<file path="config.mk">
export PLATFORM = ihp-sg13g2
export DESIGN_NAME = pause_ctrl
export DESIGN_NICKNAME = d
export VERILOG_FILES = /design/src/rtl/pause_ctrl.sv
export SDC_FILE = /design/constraint.sdc
export NUM_CORES = 1
export LEC_CHECK = 0
export BUFFER_PORTS_ARGS = -buffer_cell sg13g2_buf_4
export CORE_MARGIN = 20
export CORE_UTILIZATION = 53
export DETAILED_ROUTE_END_ITERATION = 16
export GPL_TIMING_DRIVEN = 0
export PLACE_DENSITY = 0.82
export SYNTH_ARGS = -nofsm -noshare
export SYNTH_HDL_FRONTEND = slang
export SYNTH_SLANG_ARGS = --single-unit
</file>
<file path="constraint.sdc">
create_clock -name clk -period 2 [get_ports clk]
set_clock_uncertainty 0.2 [all_clocks]
set_input_delay 0.4 -clock clk [delete_from_list [all_inputs] [get_ports clk]]
set_output_delay 0.4 -clock clk [all_outputs]
set_load 0.005 [all_outputs]
</file>
<file path="src/rtl/pause_ctrl.sv">
// PAUSE instruction sequencer: stalls fetch/decode, drains the back end,
// waits a programmable number of cycles, then retires the PAUSE as a bubble.
module pause_ctrl #(
    parameter int DRAIN_STAGES = 3,
    parameter int LEN_W        = 8
) (
    input  logic                    clk,
    input  logic                    rst_n,
    input  logic                    id_valid,
    input  logic                    id_pause,
    input  logic [LEN_W-1:0]        id_len,
    input  logic                    flush,
    input  logic [DRAIN_STAGES-1:0] stage_valid,
    input  logic                    mem_busy,
    output logic                    stall_fd,
    output logic                    bubble_ex,
    output logic                    pause_retire,
    output logic                    busy,
    output logic [31:0]             pause_count
);

    typedef enum logic [1:0] {
        IDLE,
        DRAIN,
        WAIT,
        DONE
    } state_e;

    state_e             state_q;
    logic [LEN_W-1:0]   cnt_q;
    logic [LEN_W-1:0]   cnt_d;
    logic [31:0]        pause_count_q;
    logic [31:0]        pause_count_d;
    logic               start;
    logic               drained;
    logic               in_seq;

    assign start         = id_valid & id_pause & ~flush;
    assign drained       = ~(|stage_valid) & ~mem_busy;
    assign cnt_d         = cnt_q - 1'b1;
    assign pause_count_d = pause_count_q + 32'd1;

    always_ff @(posedge clk or negedge rst_n) begin
        if (!rst_n) begin
            state_q       <= IDLE;
            cnt_q         <= '0;
            pause_count_q <= '0;
        end else begin
            unique case (state_q)
                IDLE: begin
                    if (start) begin
                        state_q <= DRAIN;
                        cnt_q   <= id_len;
                    end
                end
                DRAIN: begin
                    if (flush) begin
                        state_q <= IDLE;
                    end else if (drained) begin
                        state_q <= (cnt_q != '0) ? WAIT : DONE;
                    end
                end
                WAIT: begin
                    if (flush) begin
                        state_q <= IDLE;
                    end else begin
                        cnt_q <= cnt_d;
                        if (cnt_q == LEN_W'(1)) begin
                            state_q <= DONE;
                        end
                    end
                end
                DONE: begin
                    // The PAUSE has completed, so a late flush cannot cancel it.
                    pause_count_q <= pause_count_d;
                    state_q       <= IDLE;
                end
                default: state_q <= IDLE;
            endcase
        end
    end

    assign in_seq       = (state_q == DRAIN) | (state_q == WAIT);
    assign stall_fd     = ((state_q == IDLE) & start) | (in_seq & ~flush);
    assign bubble_ex    = stall_fd | (state_q == DONE);
    assign pause_retire = (state_q == DONE);
    assign busy         = (state_q != IDLE);
    assign pause_count  = pause_count_q;

endmodule

</file>
==> qor.csv, run 1 <==
metric,value,unit
grt total ovfl,0,
max cap viols,0,
Worst Hold Class,reg -> reg,
Tmin final,1790,ps
Rows,21,
mux contribution to synthesized area,0,
largest net degree at the start of global routing,9,
H-tree levels,3,
sequential fraction of the synthesis area,0.574,
via count,1552,
final antenna-violating net count,0,
Clock transition at path regs,40,ps
Die ar.,0.0149,mm²
Worst EP required,1910,ps
Syn Nets,204,
nets,281,
"most common cell after layout, fill and taps aside",buf_4,
static leakage,152,nW
r2r setup slk,210,ps
Sink Count,42,
XOR/XNOR share of the synthesized area,0.130,
Worst EP arrival,1690,ps
GPL Wtd Cong,0.498,
tap cells,0,
"Hold-fix buffers, CTS",0,
CP Launch Type,flip-flop,
Die Y,122,µm
critical path's largest stage delay,260,ps
Port Buf Inserts,52,
worst r2r src,state_q[1],
WL/cell,24.4,µm
Setup TNS Final,0,ps
Critical Path Fanout Max,8,
CP bufs+invs,3,
highest clock rate,559,MHz
mapped cell area,0.00359,mm²
Clock Latency Late Sink,230,ps
CTS tree,built,
Post-route DRC,0,
simple-gate share of the synthesized area,0.196,
largest family of logic cells by synthesized area,simple AND/OR/NAND/NOR gates,
cell repeated most along the worst path,nand4_1,
IO Pins,53,
endpoint class of the critical path,flip-flop,
Worst Hold End,pause_count[3],
top_reg_cell synth,dfrbpq_1,
Yosys warnings,1,
post-DR vias/cell,5.79,
post-synthesis to final-layout area growth,28.6,%
final setup vio count,0,
first-pass iteration count of the detailed router,4,
initial drt markers,84,
Util after Layout,0.708,
RSZ-0062 raised after global routing,false,
total track usage,0.0649,
CP cell instances,nand4_1 -> buf_4 -> nor4_2 -> and4_2 -> buf_8 -> buf_1 -> nand4_1 -> xnor2_1,
initial antenna violation count,0,
CTS max path bufs,2,
Die W,122,µm
Hold Crit Depth,1,
share of layout cells above drive strength 1,0.250,
Worst VDD drop,2.20,mV
Setup CP Type,reg -> reg,
Reg2Reg Capture Point,pause_count[31],
PwrDens,363,mW/mm²
Compound-Gate Fraction of Synth Area,0.0855,
slowest stage cell on the critical path,dfrbpq_1,
"Slew Viols, Final",0,
worst reg2reg path depth,8,
Rel. slew slack,0.831,
Yosys cell types,25,
Hold Crit Start,pause_count[3],
largest delay contributor family on the critical path,simple AND/OR/NAND/NOR gates,
pins over their fanout limit,0,
vias in the first global route,1676,
first-pass GRT wire length,10700,µm
number of buffers created by CTS,9,
Yosys reg bits,42,
Worst Max-Slew Pin Slew,423,ps
core area,0.00652,mm²
drt total wl,6530,µm
outcome,"finished, final reports clean",
# fillers,296,
Final Cycle Share,0.894,
Post-Synthesis Cells,187,
"Hold Vio Cnt, Final",0,
Worst path depth,8,
antenna cell count,0,
"commonest non-fill, non-tap cells in the layout","buf_4, dfrbpq_1, xnor2_1",
Initial Utilization,0.550,
synthesized area per cell,19.2,µm²
Root Buffer,buf_4,
DP HPWL,5100,µm
==> Yosys cell counts (2+ instances only) <==
library cell  instances  area share
inv_1                 3      0.0046
nor2b_1               5       0.013
a21oi_1              10       0.025
a22oi_1               3      0.0091
and2_1                6       0.015
buf_1                 2      0.0040
xor2_1                8       0.032
and4_1                2      0.0081
nand2b_1              2      0.0051
nor4_1                2      0.0061
dfrbpq_1             42        0.57
nand2_1              18       0.036
xnor2_1              24       0.097
nor2_1                9       0.018
nand3_1               8       0.020
and3_1                4       0.014
nand4_1               8       0.024
a21o_1                3       0.011
o21ai_1              16       0.040
nor3_1                7       0.018
==> power by group <==
part           switching, mW  total [mW]  internal [mW]
clock                  0.183       0.357          0.174
sequential            0.0271        1.21           1.19
combinational         0.0527       0.104         0.0514
==> state kept, by name, indices dropped and copies added (netlist names) <==
register,flops
pause_count,32
cnt_q,8
state_q,2
==> per-stage QoR <==
step	area, µm²	hold WS, ps	instances	setup slack [ps]	power [mW]
floorplan	3590	68.0	187	339	1.27
global placement	4340	74.2	239	107	1.32
detailed placement	4420	86.9	250	-104	1.33
CTS	4590	99.9	266	107	1.69
global route	4610	114	268	115	1.73
finish	4610	96.9	268	213	1.68
==> layout make-up <==
type                       count  area [µm²]  area share
buffer                         3        38.1     0.00826
clock buffer                   9         131      0.0283
clock inverter                 6        32.7     0.00708
inverter                       3        16.3     0.00354
multi-input combinational    139        1470       0.319
sequential                    42        2060       0.446
timing repair buffer          66         864       0.187
==> kinds of logic after synthesis <==
| family | after synthesis |
|---|---|
| buf+inv | 6 |
| flops | 42 |
| compound gates | 32 |
| xor+xnor | 32 |
| simple gates | 75 |
==> worst max path at each step <==
stage	startpoint	endpoint	slack [ps]
2_1_floorplan	state_q[1]	pause_count[23]	340
3_3_place_gp	state_q[1]	pause_count[31]	110
3_5_place_dp	state_q[1]	pause_count[31]	-100
4_1_cts	state_q[1]	pause_count[31]	110
5_1_grt	state_q[1]	pause_count[31]	110
6_report	state_q[1]	pause_count[31]	210
==> metal layers <==
layer	global-route usage	wire length [µm]	vias up
Metal5	0	0	-
Metal4	0	48	0
Metal3	0.0955	2730	14
Metal2	0.173	3750	695
Metal1	-	-	843
==> timing repair <==
item | CTS | global route
setup endpoints to repair | 7 | 2
gates resized for setup | 0 | 0
setup buffers | 1 | 2
pin swaps | 1 | 1
cloned | 0 | 0
No activity file was read; power rests on OpenSTA's default activity.
==> run 2, diff against run 1 <==
--- a/config.mk
+++ b/config.mk
@@ -7,10 +7,10 @@
 export LEC_CHECK = 0
 export BUFFER_PORTS_ARGS = -buffer_cell sg13g2_buf_4
 export CORE_MARGIN = 20
-export CORE_UTILIZATION = 53
+export CORE_UTILIZATION = 38
 export DETAILED_ROUTE_END_ITERATION = 16
 export GPL_TIMING_DRIVEN = 0
-export PLACE_DENSITY = 0.82
+export PLACE_DENSITY = 0.62
 export SYNTH_ARGS = -nofsm -noshare
 export SYNTH_HDL_FRONTEND = slang
 export SYNTH_SLANG_ARGS = --single-unit
==> run 2 against run 1 <==
Against the previous run:
- combinational power about the same
- die area up 26%
- core utilization down 18 points
- critical path depth unchanged
- register-to-register slack better by 30 ps
- routed wire length up 1.1%
- critical endpoint is now pause_count[23]
- cell count up 0.37%
- cell area about the same
- clock power up 2%
==> qor.csv, run 2 (synthesis results as in run 1) <==
metric,value,unit,change
outcome,"finished, final reports clean",,unchanged
final antenna-violating net count,0,,unchanged
CTS tree,built,,unchanged
Die Y,137,µm,was 122 µm
Hold Crit Start,pause_count[31],,was pause_count[3]
placed cells,250,,unchanged
Root Buffer,buf_4,,unchanged
CP Capture Point,pause_count[23],,was pause_count[31]
highest clock rate,568,MHz,was 559 MHz
Comb pwr share,0.063,,was 0.062
"commonest non-fill, non-tap cells in the layout","buf_4, dfrbpq_1, xnor2_1",,unchanged
sequential power share,0.720,,was 0.725
final cell count without fillers,269,,was 268
Die W,137,µm,was 122 µm
post-DR vias/cell,5.82,,was 5.79
CP Launch Type,flip-flop,,unchanged
Worst Hold Class,reg -> reg,,unchanged
via count,1565,,was 1552
initial drt markers,82,,was 84
"Slew Viols, Final",0,,unchanged
drt total wl,6600,µm,was 6530 µm
"most common cell after layout, fill and taps aside",buf_4,,unchanged
antenna cell count,0,,unchanged
PwrDens,365,mW/mm²,was 363 mW/mm²
sw frac,0.162,,was 0.157
H-tree levels,3,,unchanged
crit path from,state_q[1],,unchanged
"Hold Vio Cnt, Final",0,,unchanged
Worst VDD drop,3.88,mV,was 2.20 mV
Worst EP arrival,1670,ps,was 1690 ps
WL/cell,24.5,µm,was 24.4 µm
WHS,83.5,ps,was 96.9 ps
Rows,24,,was 21
grt total ovfl,0,,unchanged
max cap viols,0,,unchanged
endpoint class of the critical path,flip-flop,,unchanged
pins over their fanout limit,0,,unchanged
internal power,1.41,mW,about the same
Die ar.,0.0188,mm²,was 0.0149 mm²
Pwr Total,1.68,mW,about the same
Resize count post-CTS,0,,unchanged
Setup CP Type,reg -> reg,,unchanged
Post-route DRC,0,,unchanged
CTS max path bufs,2,,unchanged
Metal4 routed WL,60,µm,was 48 µm
highest metal used,Metal4,,unchanged
post-synthesis to final-layout area growth,28.7,%,was 28.6%
worst reg2reg path depth,8,,unchanged
Port Buf Inserts,52,,unchanged
total track usage,0.0497,,was 0.0649
IO Pins,53,,unchanged
tap cells,0,,unchanged
Initial Utilization,0.408,,was 0.550
Worst Max-Slew Pin Slew,404,ps,was 423 ps
final setup vio count,0,,unchanged
largest net degree at the start of global routing,9,,unchanged
first-pass GRT wire length,10400,µm,was 10700 µm
DP HPWL,5150,µm,was 5100 µm
first-pass iteration count of the detailed router,4,,unchanged
GPL Wtd Cong,0.512,,was 0.498
"Hold-fix buffers, CTS",0,,unchanged
Reg2Reg Capture Point,pause_count[23],,was pause_count[31]
r2r setup slk,240,ps,was 210 ps
RSZ-0062 raised after global routing,false,,unchanged
Clock transition at path regs,40,ps,about the same
vias in the first global route,1567,,was 1676
share of layout cells above drive strength 1,0.249,,was 0.250
switching power,0.272,mW,was 0.263 mW
WL Metal2,3340,µm,was 3750 µm
Largest register FFs,32,,unchanged
Clk network pwr share,0.217,,was 0.213
Metal3 WL,3200,µm,was 2730 µm
Final Cycle Share,0.881,,was 0.894
core area,0.00880,mm²,was 0.00652 mm²
Critical Path Fanout Max,8,,unchanged
Sink Count,42,,unchanged
Tmin final,1760,ps,was 1790 ps
static leakage,291,nW,was 152 nW
nets,282,,was 281
worst r2r src,state_q[1],,unchanged
Worst EP required,1910,ps,about the same
Rel. slew slack,0.839,,was 0.831
number of buffers created by CTS,9,,unchanged
Clock Latency Late Sink,230,ps,about the same
initial antenna violation count,0,,unchanged
[run 2: cell types whose count changed in the layout (fill, tap and decap cells not counted), sizes merged]
cell  delta
buf      +1
[run 2: worst min-delay path by stage]
stage                           end  cells past startpoint
global placement    pause_count[31]                      1
floorplan           pause_count[31]                      1
detailed placement  pause_count[31]                      1
global route             state_q[1]                      2
CTS                 pause_count[31]                      1
finish              pause_count[31]                      1
[run 2: layout make-up]
type / instances / area (µm²)
buffer: 3 / 38.1
clock buffer: 9 / 131
clock inverter: 6 / 32.7
fill: 507 / 4180
inverter: 3 / 16.3
multi-input combinational: 139 / 1470
sequential: 42 / 2060
timing repair buffer: 67 / 865
[run 2: what timing repair did]
item                                    4_1_cts  5_1_grt
pin swaps                                     1        1
endpoints found under the setup margin        7        2
setup buffers                                 1        3
[run 2: per-layer routing]
metal | global-route usage | vias up
Metal5 | 0 | -
Metal4 | 0 | 0
Metal3 | 0.0815 | 16
Metal2 | 0.122 | 707
Metal1 | - | 842
[run 2: power by group through the flow]
stage	Clock, mW	Sequential [mW]	Combinational (mW)
final	0.365	1.21	0.105
after floorplan	0	1.22	0.0506
after CTS	0.381	1.21	0.106
after global routing	0.413	1.22	0.117
after detailed placement	0	1.23	0.106
after global placement	0	1.23	0.0978
[run 2: critical path, cell delays in order, from the launching register on]
cell,delay [ps]
dfrbpq_1,270
nand4_1,140
buf_2,120
nor4_2,130
and4_2,250
buf_8,90
buf_1,170
nand4_1,170
xnor2_1,120
[run 2: through the flow]
stage	instance area (µm²)	util	setup TNS [ps]	worst slack, ps
6_report	4610	0.525	0	239
5_1_grt	4610	0.525	0	73.2
4_1_cts	4590	0.522	0	87.2
3_5_place_dp	4420	0.502	-386	-102
3_3_place_gp	4340	0.493	0	126
2_1_floorplan	3590	-	0	339
